## config.mk

```make
export PLATFORM = asap7
export DESIGN_NAME = sent_crc_sched
export DESIGN_NICKNAME = d
export VERILOG_FILES = /design/src/rtl/sent_pkg.sv /design/src/rtl/sent_crc4_core.sv /design/src/rtl/sent_crc_sched.sv
export SDC_FILE = /design/constraint.sdc
export NUM_CORES = 1
export LEC_CHECK = 0
export CAP_MARGIN = 20
export CORE_MARGIN = 1
export CORE_UTILIZATION = 68
export CORNER = BC
export DETAILED_ROUTE_END_ITERATION = 8
export DONT_BUFFER_PORTS = 1
export PLACE_DENSITY = 0.87
export SYNTH_ARGS = -nofsm -noshare
export SYNTH_HDL_FRONTEND = slang
export SYNTH_SLANG_ARGS = --single-unit
```

## constraint.sdc

```tcl
# times in ps, capacitances in fF
create_clock -name clk -period 443 [get_ports clk]
set_input_delay 0 -clock clk [delete_from_list [all_inputs] [get_ports clk]]
set_output_delay 0 -clock clk [all_outputs]
set_load 5 [all_outputs]
```

## src/rtl/sent_pkg.sv

```systemverilog
// Shared types and constants for the SENT CRC4 scheduler slice.
// Holds the CRC seed, table contributions, nibble type, FSM states and step helper.
package sent_pkg;

    typedef logic [3:0] nibble_t;

    localparam nibble_t CRC_SEED = 4'h5;

    // Contribution of each set bit of the current CRC to the table entry
    localparam nibble_t CRC_C0 = 4'hD;
    localparam nibble_t CRC_C1 = 4'h7;
    localparam nibble_t CRC_C2 = 4'hE;
    localparam nibble_t CRC_C3 = 4'h1;

    typedef enum logic [1:0] {
        IDLE,
        CRC,
        AUG,
        DONE
    } state_t;

    // One CRC4 step: TABLE[c] ^ d, TABLE built from per-bit contributions
    function automatic nibble_t crc_step(nibble_t c, nibble_t d);
        nibble_t t;
        t = d;
        if (c[0]) t = t ^ CRC_C0;
        if (c[1]) t = t ^ CRC_C1;
        if (c[2]) t = t ^ CRC_C2;
        if (c[3]) t = t ^ CRC_C3;
        return t;
    endfunction

endpackage

```

## src/rtl/sent_crc4_core.sv

```systemverilog
// SENT CRC4 register: init loads the seed, enable applies one table step.
// Ports: clk, reset_n (async low), init, enable, din[3:0], dout[3:0].
import sent_pkg::*;

module sent_crc4_core (
    input  logic    clk,
    input  logic    reset_n,
    input  logic    init,
    input  logic    enable,
    input  nibble_t din,
    output nibble_t dout
);

    always_ff @(posedge clk or negedge reset_n) begin
        if (!reset_n) begin
            dout <= 4'h0;
        end else if (init) begin
            dout <= CRC_SEED;
        end else if (enable) begin
            dout <= crc_step(dout, din);
        end
    end

endmodule

```

## src/rtl/sent_crc_sched.sv

```systemverilog
// Two-requester round-robin scheduler for the shared SENT CRC4 engine.
// Ports: clk, reset_n, req[1:0], data0/len0, data1/len1 in; gnt, busy, crc, crc_valid, crc_id out.
// Build option: SENT_CRC_LEGACY_EN skips the zero-nibble augmentation step.
import sent_pkg::*;

module sent_crc_sched #(
    parameter int MAX_NIBBLES = 6,
    parameter int LEN_W       = 3
) (
    input  logic                     clk,
    input  logic                     reset_n,
    input  logic [1:0]               req,
    input  logic [4*MAX_NIBBLES-1:0] data0,
    input  logic [LEN_W-1:0]         len0,
    input  logic [4*MAX_NIBBLES-1:0] data1,
    input  logic [LEN_W-1:0]         len1,
    output logic [1:0]               gnt,
    output logic                     busy,
    output logic [3:0]               crc,
    output logic                     crc_valid,
    output logic                     crc_id
);

    localparam int DW = 4 * MAX_NIBBLES;
    localparam int CW = $clog2(MAX_NIBBLES + 1);

`ifdef SENT_CRC_LEGACY_EN
    localparam state_t TAIL = DONE;
`else
    localparam state_t TAIL = AUG;
`endif

    state_t          state_q;
    state_t          state_d;
    logic [DW-1:0]   sreg_q;
    logic [CW-1:0]   cnt_q;
    logic            owner_q;
    logic            ptr_q;
    logic [1:0]      mask_q;
    nibble_t         crc_hold_q;
    logic            id_hold_q;

    logic [1:0]      eff_req;
    logic            start;
    logic            pick;
    logic [DW-1:0]   pick_data;
    logic [LEN_W-1:0] pick_len;
    logic [CW-1:0]   clamp_len;

    logic            core_init;
    logic            core_en;
    nibble_t         core_din;
    nibble_t         core_dout;

    // Arbitration: the just-served requester is masked for one IDLE cycle
    always_comb begin
        eff_req   = req & ~mask_q;
        start     = (state_q == IDLE) && (|eff_req);
        pick      = eff_req[ptr_q] ? ptr_q : ~ptr_q;
        pick_data = pick ? data1 : data0;
        pick_len  = pick ? len1 : len0;
        if (int'(pick_len) > MAX_NIBBLES) begin
            clamp_len = CW'(MAX_NIBBLES);
        end else begin
            clamp_len = CW'(pick_len);
        end
    end

    always_comb begin
        state_d = state_q;
        unique case (state_q)
            IDLE: begin
                if (start) begin
                    state_d = (clamp_len == '0) ? TAIL : CRC;
                end
            end
            CRC: begin
                if (cnt_q == CW'(1)) begin
                    state_d = TAIL;
                end
            end
            AUG:  state_d = DONE;
            DONE: state_d = IDLE;
            default: state_d = IDLE;
        endcase
    end

    always_comb begin
        core_init = start;
        core_en   = (state_q == CRC) || (state_q == AUG);
        core_din  = (state_q == CRC) ? sreg_q[3:0] : 4'h0;
    end

    sent_crc4_core u_core (
        .clk     (clk),
        .reset_n (reset_n),
        .init    (core_init),
        .enable  (core_en),
        .din     (core_din),
        .dout    (core_dout)
    );

    always_ff @(posedge clk or negedge reset_n) begin
        if (!reset_n) begin
            state_q    <= IDLE;
            sreg_q     <= '0;
            cnt_q      <= '0;
            owner_q    <= 1'b0;
            ptr_q      <= 1'b0;
            mask_q     <= 2'b00;
            crc_hold_q <= 4'h0;
            id_hold_q  <= 1'b0;
        end else begin
            state_q <= state_d;
            mask_q  <= 2'b00;
            if (start) begin
                owner_q <= pick;
                sreg_q  <= pick_data;
                cnt_q   <= clamp_len;
            end
            if (state_q == CRC) begin
                sreg_q <= sreg_q >> 4;
                cnt_q  <= cnt_q - CW'(1);
            end
            if (state_q == DONE) begin
                crc_hold_q <= core_dout;
                id_hold_q  <= owner_q;
                ptr_q      <= ~owner_q;
                mask_q     <= owner_q ? 2'b10 : 2'b01;
            end
        end
    end

    // Result is live from the core in DONE, then held until the next DONE
    always_comb begin
        busy      = (state_q != IDLE);
        gnt       = busy ? (owner_q ? 2'b10 : 2'b01) : 2'b00;
        crc_valid = (state_q == DONE);
        crc       = crc_valid ? core_dout : crc_hold_q;
        crc_id    = crc_valid ? owner_q : id_hold_q;
    end

endmodule

```

# After elaboration in Yosys (flattened, before gate mapping)
# Index checks and enable logic that the tools add are counted.
[word_totals] output_inout_bits=9 inputBits=58 wordCells=67 reg_bits=42
[classes] magnitude_cmp=2 eq_ne=6 n_bitwise=8 mux=32 n_reduce_logical=9 addsub=1
[ops] op="24-bit 2-to-1 mux" n=3
[ops] op="4-bit 2-to-1 mux" n=12
[ops] op="3-bit 2-to-1 mux" n=5
[ops] op="2-bit 2-to-1 mux" n=6
[ops] op="3-bit inverter" n=3
[ops] op="2-bit one-hot mux with 4 select lines" n=1
[ops] op="2-bit nonzero test" n=3
[ops] op="1-bit 2-to-1 mux" n=5
[ops] op="2-bit equality test (second input constant)" n=2
[ops] op="2-bit != test (second input constant)" n=2
[ops] op="3-bit by 1-bit equality test with 1-bit output (second input constant)" n=1
[ops] op="3-bit > comparator (second input constant)" n=1
[ops] op="3-bit zero test" n=1
[ops] op="1-bit inverter" n=3
[ops] op="3-bit by 1-bit subtractor with 3-bit output (second input constant)" n=1
[ops] op="2-bit AND" n=1
[ops] op="2-bit by 1-bit equality test with 1-bit output (second input constant)" n=1
[ops] op="2-bit zero test" n=1
[ops] op="1-bit by 2-bit less-than comparator with 1-bit output (second input constant)" n=1
[ops] op="2-bit inverter" n=1
[ops] op="2-bit AND reduction" n=1
[ops] op="2-bit OR reduction" n=1
[ops] op="1-bit logical AND" n=1
[ops] op="1-bit logical OR" n=1

# Logic depth before layout (Yosys ltp)
# Gate-level depths: netlist of run 1.
[depth] word_depth=18 mapped_depth=7 depth_no_buf=5

# By module
# Synthesis of run 1 repeated with hierarchy kept, for this count alone.
[unflattened] hier_cells=260 hier_area_um2=37.456
[by_module_without_submodules] mod="sent_crc_sched" instances=1 cells_each=226 seq_area_each_um2=14.405 area_each_um2=32.863
[by_module_without_submodules] mod="sent_crc4_core" instances=1 cells_each=34 seq_area_each_um2=1.516 area_each_um2=4.593

# Worst setup path after synthesis of run 1
# No wires, ideal clock.
[synth_timing] path_kind="register -> register" start="register u_core.dout[2]" end="register u_core.dout[2]" stages_incl_launch_ff=7 path_slack_ps=274.6 n_path_buf=1 synth_period_minus_slack_ps=168.4 required_time_ps=428.0 setup_ps=15.0 arrival_time_ps=153.4 path_cell_list="DFFASRHQNx1 > BUFx3 > XOR2x2 > XNOR2x2 > XNOR2x1 > AO22x1 > AOI21x1"
[synth_via] elab_chain_cells=5
[synth_lines] element="start, declared" line="sent_crc4_core.sv:11" rtl="output nibble_t dout"
[synth_lines] element="start signal, assigned" line="sent_crc4_core.sv:20" rtl="dout <= crc_step(dout, din);"
[synth_lines] element="4-bit 2-to-1 mux" line="sent_pkg.sv:28" rtl="if (c[2]) t = t ^ CRC_C2;"
[synth_lines] element="4-bit 2-to-1 mux" line="sent_crc4_core.sv:19" rtl="end else if (enable) begin"
[synth_lines] element="4-bit 2-to-1 mux" line="sent_crc4_core.sv:17" rtl="end else if (init) begin"
[synth_lines] element="4-bit 2-to-1 mux" line="sent_crc4_core.sv:19"
[synth_lines] element="4-bit 2-to-1 mux" line="sent_crc4_core.sv:17"
# No other way between the ends. The select of a mux whose other input is x is not followed.
# A chain may end at the register's enable or synchronous reset.

# Final worst setup path of run 1
[layout_timing] start="register ptr_q" end="register cnt_q[2]"
[layout_via] elab_chain_cells=8 elab_cells_between_ends=9 cone_classes="order compare: 1; mux: 7; bitwise: 1"
[layout_lines] element="start, declared" line="sent_crc_sched.sv:38" rtl="logic ptr_q;"
[layout_lines] element="start signal, assigned" line="sent_crc_sched.sv:128" rtl="ptr_q <= ~owner_q;"
[layout_lines] element="1-bit 2-to-1 mux (not written as such) (2 in a row)" line="sent_crc_sched.sv:59" rtl="pick = eff_req[ptr_q] ? ptr_q : ~ptr_q;"
[layout_lines] element="1-bit 2-to-1 mux (*)" line="sent_crc_sched.sv:59"
[layout_lines] element="3-bit 2-to-1 mux (*)" line="sent_crc_sched.sv:61" rtl="pick_len = pick ? len1 : len0;"
[layout_lines] element="3-bit > comparator" line="sent_crc_sched.sv:62" rtl="if (int'(pick_len) > MAX_NIBBLES) begin"
[layout_lines] element="3-bit 2-to-1 mux (*)" line="sent_crc_sched.sv:62"
[layout_lines] element="3-bit 2-to-1 mux (*)" line="sent_crc_sched.sv:116" rtl="if (start) begin"
[layout_lines] element="3-bit 2-to-1 mux (*)" line="sent_crc_sched.sv:121" rtl="if (state_q == CRC) begin"
[layout_lines] element="end signal, assigned" line="sent_crc_sched.sv:119" rtl="cnt_q <= clamp_len;"
[layout_lines] element="end signal, assigned" line="sent_crc_sched.sv:123" rtl="cnt_q <= cnt_q - CW'(1);"
[layout_lines] element="end, declared" line="sent_crc_sched.sv:36" rtl="logic [CW-1:0] cnt_q;"
# Mark *: on every way between the ends. The rest lies on a longest branch, timed or not. The select of a mux whose other input is x is not followed.

==> flow_metrics.tcl, run 1 <==
set metrics [dict create \
    area_growth_pct 24.3 \
    overflow 0 \
    switching_share_pct 41.2 \
    ys_types 31 \
    seqPwrFrac_pct 28.9 \
    tns_ps 0 \
    hold_path_class "input port to register" \
    place.port_buffers 0 \
    p_int_uw 634 \
    clkTransAtPathRegs_ps 28 \
    worst_pin_slew_ps 166 \
    multi_input_area_um2 17.9 \
    synthArstFlopShare_pct 100 \
    maxCapViolCount 0 \
    finalSetupViolations 0 \
    power_density_nw_per_um2 23800 \
    yosysWarnings 1 \
    route.detailed.drc 0 \
    hold_viol 0 \
    power.share.clock_pct 8.4 \
    cts.htree.levels 2 \
    synth_xor_area_share_pct 4.00 \
    max-clock-path-buffers 2 \
    layout_common_cells "95 x BUFx2, 55 x AO21x1, 42 x DFFASRHQNx1, 42 x TIEHIx1, 27 x AND3x1" \
    chipHeight_um 9.32 \
    leakage_uw 0.0217 \
    p_sw_uw 443 \
    clock-sinks 42 \
    period_share_pct 71.3 \
    rrSetupSlack_ps 127 \
    via_per_inst 7.10 \
    ios 67 \
    start_kind "register" \
    final_common_cell "BUFx2" \
    ff_latch_area_um2 15.9 \
    route.antenna.remaining_nets 0 \
    grt_pass1_wl_um 1380 \
    grt_max_degree 43 \
    postSynthCellCount 249 \
    outcome "finished, final reports clean" \
    clockRootBuffer "BUFx2" \
    cts_tree "built" \
    routedWlPerCell_um 2.00 \
    dieArea_um2 86.9 \
    irDropWorstVdd_mv 4.99 \
    grtUsageTotal_pct 12.4 \
    clock_latency_ps 40 \
    synth-simple-area-share_pct 16.6 \
    routabilityCongestion 0.566 \
    dp_hpwl_um 486 \
    synth_seq_area_share_pct 43.7 \
    finClkSkew_ps 3.68 \
    crit_fanout 29 \
    die_w_um 9.32 \
    synth_top_flop_cell "DFFASRHQNx1" \
    power.total_uw 1080 \
    fill_cells 176 \
    power.share.combinational_pct 62.7 \
    cts_made_buffers 5 \
    min_period_ps 316 \
    slew-limit-headroom_pct 48.0 \
    synth_area_um2 36.5 \
    core-area_um2 51.2 \
    critical_path_arrival_ps 345 \
    synth_comb_area_leader "compound AO/OA/AOI/OAI gates" \
    postCtsSetupBuffers 0 \
    grt_pass1_vias 2779 \
    maxSlewViolCount 0 \
    antenna_cells 0 \
    drive_gt1_share_pct 35.2 \
    firstDrtPassIters 4 \
    synthTopCellsByArea "DFFASRHQNx1 44%, AO21x1 13%, OAI22x1 8.0%, AND3x1 6.5%, AOI21x1 2.9%" \
    synth_top_area_share_pct 43.7 \
    synth-adder-area-share_pct 0 \
    start_util_pct 71.3 \
    synth_compound_area_share_pct 28.5 \
    num_vias 2989 \
    synth_top_cell_by_area "DFFASRHQNx1" \
    worstPathRequired_ps 472 \
    syn_avg_cell_area_um2 0.146 \
    ys_seq_elements 42 \
    rsz0062_at_grt "false" \
    nets 426 \
    rows 26 \
    wl_um 840 \
    end_kind "register" \
    fmax_ghz 3.16 \
    criticalPathCategory "register to register" \
    first_iter_violations 58 \
]
[sequential cells by signal (all words and copies together) (netlist names), 2 cells and up]
register	cells
state_q	2
sreg_q	24
u_core.dout	4
cnt_q	3
mask_q	2
crc_hold_q	4
[per-stage QoR]
| step | utilization [%] | worst slack (ps) | instances | cell area [um^2] | hold slack [ps] |
|---|---|---|---|---|---|
| 2_1_floorplan | - | 275 | 290 | 38.3 | -16.9 |
| 3_3_place_gp | 74.3 | 164 | 324 | 38.0 | -15.9 |
| 3_5_place_dp | 74.3 | 159 | 324 | 38.0 | -16.1 |
| 4_1_cts | 88.6 | 136 | 421 | 45.3 | 1.70 |
| 5_1_grt | 88.6 | 117 | 421 | 45.3 | 0.198 |
| 6_report | 88.6 | 127 | 421 | 45.3 | 1.77 |
[synthesized netlist by cell type (2+ instances only)]
master,n
AO221x1,3
AO22x1,3
OA211x2,2
AND2x4,2
BUFx3,9
OR2x2,3
XOR2x2,2
DFFASRHQNx1,42
OR3x1,10
AND3x1,27
AOI21x1,9
AO21x1,55
OAI22x1,20
INVx1,14
NOR2x1,4
NAND2x1,6
OA21x2,2
AND2x2,11
BUFx6f,4
BUFx2,5
XNOR2x2,6
[timing repair]
action / in CTS / in global routing
resized for setup: 0 / 0
hold buffers: 89 / 0
endpoints found under the hold margin: 75 / 0
[logic make-up (layout without fill, tap and decap cells)]
kind of cell,count (synthesis),count (layout)
AOI/OAI and AO/OA,96,96
other,1,42
buffers and inverters,35,114
DFF,42,42
and+or+nand+nor,66,66
xor gates and xnor gates,9,9
[routing by layer]
metal | vias to the layer above | GRT usage (%) | part of all wire (%) | wire length (um)
M1 | 1076 | - | - | -
M2 | 1557 | 26.4 | 30 | 256
M3 | 311 | 25.5 | 50 | 421
M4 | 45 | 4.88 | 14 | 119
M5 | 0 | 4.16 | 5.0 | 42
M6 | 0 | 0 | 0 | 0
M7 | - | 0 | 0 | 0
[final timing paths]
check / start / to / depth (start not counted)
hold reg to reg: crc_hold_q[1] / crc_hold_q[1] / 1
max in group asynchronous: reset_n / cnt_q[2] / 3
min in group asynchronous: reset_n / u_core.dout[1] / 3
setup / recovery: ptr_q / cnt_q[2] / 7
setup reg to reg: ptr_q / cnt_q[2] / 7
hold / removal: data0[21] / sreg_q[21] / 5
[final cells by class]
class	count	area share (%)
flip-flops and latches	42	35.1
inverters	16	1.67
well taps	52	3.34
repair buffers	90	14.5
tie cells	42	4.05
multi-input cells	171	39.5
clock buffers	8	1.86
[power groups by stage]
stage          logic, uW  clock network (uW)  registers (uW)
2_1_floorplan        546                   0             297
3_3_place_gp         528                   0             312
3_5_place_dp         533                   0             313
4_1_cts              657                89.2             309
5_1_grt              697                94.5             314
6_report             675                90.3             311
[critical path: stages (launching register included)]
cell and delay [ps]:
DFFASRHQNx1 43, INVx1 12, AO21x1 65, NAND2x1 105, AO21x1 26, BUFx2 13, AO221x1 19, BUFx2 13
(Power assumes the default switching activity.)
==> inputs of run 2 (changes only) <==
Settings changed: CORE_UTILIZATION 68 to 63, PLACE_DENSITY 0.87 to 0.81.
Clock period 443 ps to 310 ps, I/O delays scaled along.
==> run 2 against run 1 <==
The flow now finishes with violations (hold timing). Sequential share of layout area shrank 0.18 points. Die area rose by 6.2%. Final area increased by 0.51%. Setup slack got worse by 47 ps.
==> flow_metrics.tcl, run 2 (synthesized netlist as in run 1, its figures left out) <==
set metrics [dict create \
    worstPathRequired_ps 338 \
    hold_buffers 89 \
    wl_um 764 \
    grt_pass1_vias 2793 \
    end_kind "register" \
    drive_gt1_share_pct 35.6 \
    routabilityCongestion 0.547 \
    grtUsageTotal_pct 10.8 \
    fin_ws_ps 79.8 \
    firstDrtPassIters 4 \
    slowest_stage "NAND2x1" \
    postPlaceCellArea_um2 38.2 \
    maxCapViolCount 0 \
    min_period_ps 230 \
    dieArea_um2 92.3 \
    grt_max_degree 43 \
    finalInstanceArea_um2 45.6 \
    power.total_uw 1520 \
    wl_m4_um 114 \
    clock-sinks 42 \
    postCtsSetupBuffers 0 \
    rrSetupSlack_ps 80 \
    antenna_cells 0 \
    tns_ps 0 \
    dp_hpwl_um 493 \
    rr_worst_depth 7 \
    final_common_cell "BUFx2" \
    holdWs_ps -4.67 \
    max_stage_delay_ps 66 \
    power_density_nw_per_um2 33400 \
    violations "hold timing" \
    slew-limit-headroom_pct 50.9 \
    ios 67 \
    chipHeight_um 9.61 \
    routedWlPerCell_um 1.80 \
    place.port_buffers 0 \
    largest_reg_flops 24 \
    worst-path-stages 7 \
    r2r-start "ptr_q" \
    route.detailed.drc 0 \
    first_iter_violations 71 \
    die_w_um 9.61 \
    outcome "complete, but fails checks" \
    start_kind "register" \
    route.antenna.remaining_nets 0 \
    drt-m2-wl_um 240 \
    leakage_uw 0.0219 \
    num_vias 2862 \
    layout_common_cells "95 x BUFx2, 55 x AO21x1, 42 x DFFASRHQNx1, 42 x TIEHIx1, 27 x AND3x1" \
    crit_chain "INVx1 -> AO21x1 -> NAND2x1 -> AO21x1 -> BUFx2 -> AO21x1 -> BUFx2" \
    max-clock-path-buffers 2 \
    area_growth_pct 25.0 \
    ctsResizeCount 0 \
    hold_viol 4 \
    instances_no_fill 425 \
    maxSlewViolCount 0 \
    place_ws_ps 108 \
    rsz0062_at_grt "false" \
    reg2reg_to "sreg_q[13]" \
    cts.htree.levels 2 \
    rows 27 \
    cts_tree "built" \
    clockRootBuffer "BUFx2" \
    overflow 0 \
    irDropWorstVdd_mv 8.35 \
    criticalPathCategory "register to register" \
    hold_path_class "input port to async pin" \
    cts_made_buffers 5 \
    finClkSkew_ps 3.24 \
    clkTransAtPathRegs_ps 28 \
    nets 428 \
    cpLargestDelayFamily "simple AND/OR/NAND/NOR gates" \
    crit_fanout 29 \
    top_register "sreg_q" \
    fmax_ghz 4.34 \
    period_share_pct 74.2 \
    wl_m3_um 370 \
    dp.cells 328 \
    worst_pin_slew_ps 157 \
    cp_num_buf_inv 3 \
    via_per_inst 6.73 \
    finalSetupViolations 0 \
    clock_latency_ps 39 \
    grt_pass1_wl_um 1270 \
    cp_common_cell "AO21x1" \
    core-area_um2 55.1 \
    critical_path_arrival_ps 258 \
    largestRegisters "sreg_q: 24 flops, crc_hold_q: 4 flops, u_core.dout: 4 flops" \
    start_util_pct 66.2 \
]
[run 2: cell count changes in the layout (fill, tap and decap cells not counted), sizes merged]
| cell | previous run | this run |
|---|---|---|
| BUF | 98 | 100 |
[run 2: layout make-up]
class	count	area [um^2]
multi-input cells	171	17.9
flip-flops and latches	42	15.9
fillers	254	9.54
repair buffers	92	6.75
tie cells	42	1.84
well taps	54	1.57
clock buffers	8	0.846
inverters	16	0.758
[run 2: per-stage QoR]
step	utilization, %	hold WS [ps]
after floorplan	-	-16.9
after global placement	69.4	-16.1
after detailed placement	69.4	-16.2
after CTS	82.7	2.55
after global routing	82.7	1.91
final	82.7	-4.67
[run 2: worst max path at each step]
| stage | start | slack, ps | end |
|---|---|---|---|
| final | ptr_q | 80 | sreg_q[13] |
| after global placement | ptr_q | 111 | state_q[0] |
| after global routing | ptr_q | 73 | sreg_q[5] |
| after floorplan | u_core.dout[2] | 142 | u_core.dout[2] |
| after CTS | ptr_q | 85 | cnt_q[2] |
| after detailed placement | ptr_q | 108 | state_q[0] |
[run 2: metal layers]
| layer | part of all wire [%] | track usage [%] | up-vias |
|---|---|---|---|
| M5 | 5.0 | 3.43 | 0 |
| M2 | 31 | 23.1 | 1485 |
| M1 | - | - | 1079 |
| M4 | 15 | 5.34 | 50 |
| M6 | 0 | 0 | 0 |
| M3 | 48 | 21.3 | 248 |
| M7 | 0 | 0 | - |
[run 2: where the power goes]
group | internal (uW) | switching, uW | total, uW | leakage (uW)
logic | 500 | 452 | 951 | 0.0165
clock network | 62.3 | 65.5 | 128 | 0.000641
registers | 343 | 99.9 | 443 | 0.00479
[run 2: tightest hold or removal path: stages]
cell and delay [ps]:
BUFx2 10, BUFx2 12, BUFx2 46
==> inputs of run 3 (changes only) <==
Clock period 310 ps to 240 ps, I/O delays scaled along.
==> run 3 against run 2 <==
The flow now finishes without violations. Core utilization grew 0.53 points. Global-route usage is essentially flat. Register-to-register slack lost 54 ps. Critical path type unchanged. Highest routed layer unchanged.
==> flow_metrics.tcl, run 3 (synthesized netlist as in run 1, its figures left out) <==
set metrics [dict create \
    outcome "finished, final reports clean" \
    cts_tree "built" \
    switching_share_pct 40.6 \
    min_to "sreg_q[5]" \
    gr-usage-m2_pct 22.0 \
    max-clock-path-buffers 2 \
    rr_worst_depth 8 \
    power_density_nw_per_um2 43500 \
    first_iter_violations 87 \
    critical_path_arrival_ps 244 \
    largestRegisters "sreg_q: 24 flops, crc_hold_q: 4 flops, u_core.dout: 4 flops" \
    slew-limit-headroom_pct 58.4 \
    rrSetupSlack_ps 25 \
    min_period_ps 215 \
    reg2reg_to "sreg_q[7]" \
    finalSetupViolations 0 \
    postPlaceCellArea_um2 38.5 \
    worstPathRequired_ps 269 \
    hold_depth 5 \
    power.share.combinational_pct 62.8 \
    top_register "sreg_q" \
    grt_pass1_vias 2755 \
    overflow 0 \
    routedWlPerCell_um 1.84 \
    clkTransAtPathRegs_ps 30 \
    antenna_cells 0 \
    largest_reg_flops 24 \
    place.port_buffers 0 \
    irDropWorstVdd_mv 11.6 \
    core-area_um2 55.1 \
    grt_pass1_wl_um 1250 \
    route.detailed.drc 0 \
    rows 27 \
    grtUsagem3_pct 22.9 \
    dieArea_um2 92.3 \
    grt-busiest-layer "M3" \
    end_kind "register" \
    seqPwrFrac_pct 28.3 \
    wl_m3_um 390 \
    finalInstanceArea_um2 45.9 \
    routabilityCongestion 0.539 \
    leakage_uw 0.0222 \
    dp.cells 330 \
    layout_common_cells "94 x BUFx2, 55 x AO21x1, 42 x DFFASRHQNx1, 42 x TIEHIx1, 27 x AND3x1" \
    min-delay-start "data0[5]" \
    via_per_inst 6.80 \
    clock_latency_ps 41 \
    wl_um 787 \
    power.total_uw 1990 \
    finClkSkew_ps 4.05 \
    start_util_pct 66.2 \
    use_m4_pct 4.70 \
    hold_viol 0 \
    area_growth_pct 25.8 \
    clockRootBuffer "BUFx2" \
    tns_ps 0 \
    rsz0062_at_grt "false" \
    ios 67 \
    ctsResizeCount 0 \
    start_kind "register" \
    chipHeight_um 9.61 \
    nets 430 \
    period_share_pct 89.4 \
    crit_fanout 16 \
    fmax_ghz 4.66 \
    drive_gt1_share_pct 35.9 \
    holdWs_ps 1.96 \
    grtUsageTotal_pct 10.8 \
    maxSlewViolCount 0 \
    power.share.clock_pct 8.9 \
    r2r-start "ptr_q" \
    final_common_cell "BUFx2" \
    drt-m2-wl_um 243 \
    startpoint "ptr_q" \
    firstDrtPassIters 4 \
    clock-sinks 42 \
    cts.htree.levels 2 \
    grt_max_degree 43 \
    dp_hpwl_um 492 \
    p_sw_uw 810 \
    hold_path_class "input port to register" \
    criticalPathCategory "register to register" \
    route.antenna.remaining_nets 0 \
    num_vias 2903 \
    cts_made_buffers 5 \
    die_w_um 9.61 \
    instances_no_fill 427 \
    worst_pin_slew_ps 133 \
    p_int_uw 1180 \
    maxCapViolCount 0 \
    postCtsSetupBuffers 0 \
    wl_m4_um 111 \
]
==> run 3: cell types whose count changed in the layout (fill, tap and decap cells not counted) <==
cell,delta
BUFx3,+1
BUFx6f,+1
BUFx12,+1
BUFx8,-1
BUFx2,-1
INVx3,+1
==> run 3: what timing repair did <==
item	CTS	global route
hold buffers	89	0
endpoints found under the setup margin	0	0
endpoints found under the hold margin	75	0
==> run 3: worst max path at each step <==
stage                endpoint  slack, ps  cells past startpoint
2_1_floorplan  u_core.dout[2]         72                      6
3_3_place_gp         cnt_q[1]         49                      5
3_5_place_dp         cnt_q[1]         43                      5
4_1_cts             sreg_q[8]         29                      8
5_1_grt            sreg_q[18]         16                      8
6_report            sreg_q[7]         25                      8
==> run 3: per-stage QoR <==
step                util [%]  setup WS, ps
floorplan                  -          71.6
global placement        69.8          48.7
detailed placement      69.8          43.3
CTS                     83.2          28.5
global route            83.2          16.5
finish                  83.2          25.4
==> run 3: final cells by class <==
cell class                      instances  area, um^2
Sequential cell                        42        15.9
Clock buffer                            7       0.831
Timing Repair Buffer                   94        6.98
Fill cell                             261        9.24
Tap cell                               54        1.57
Tie cell                               42        1.84
Clock inverter                          1      0.0729
Multi-Input combinational cell        171        17.9
Inverter                               16       0.758
==> run 3: power groups by stage <==
| stage | Clock, uW | Sequential, uW | Combinational [uW] |
|---|---|---|---|
| 3_5_place_dp | 0 | 570 | 1010 |
| 2_1_floorplan | 0 | 548 | 1010 |
| 4_1_cts | 177 | 562 | 1240 |
| 5_1_grt | 184 | 571 | 1290 |
| 6_report | 178 | 565 | 1250 |
| 3_3_place_gp | 0 | 568 | 996 |
==> run 3: worst max-delay path: stages (launching register included) <==
cell and delay, ps:
DFFASRHQNx1 43, INVx1 12, AO21x1 21, NAND2x1 37, BUFx6f 27, AO21x1 17
BUFx2 13, AO21x1 13, BUFx2 13
==> run 3: per-layer routing <==
metal  share of wire (%)  up-vias
M1                     -     1083
M2                    31     1518
M3                    50      252
M4                    14       50
M5                   5.3        0
M6                     0        0
M7                     0        -
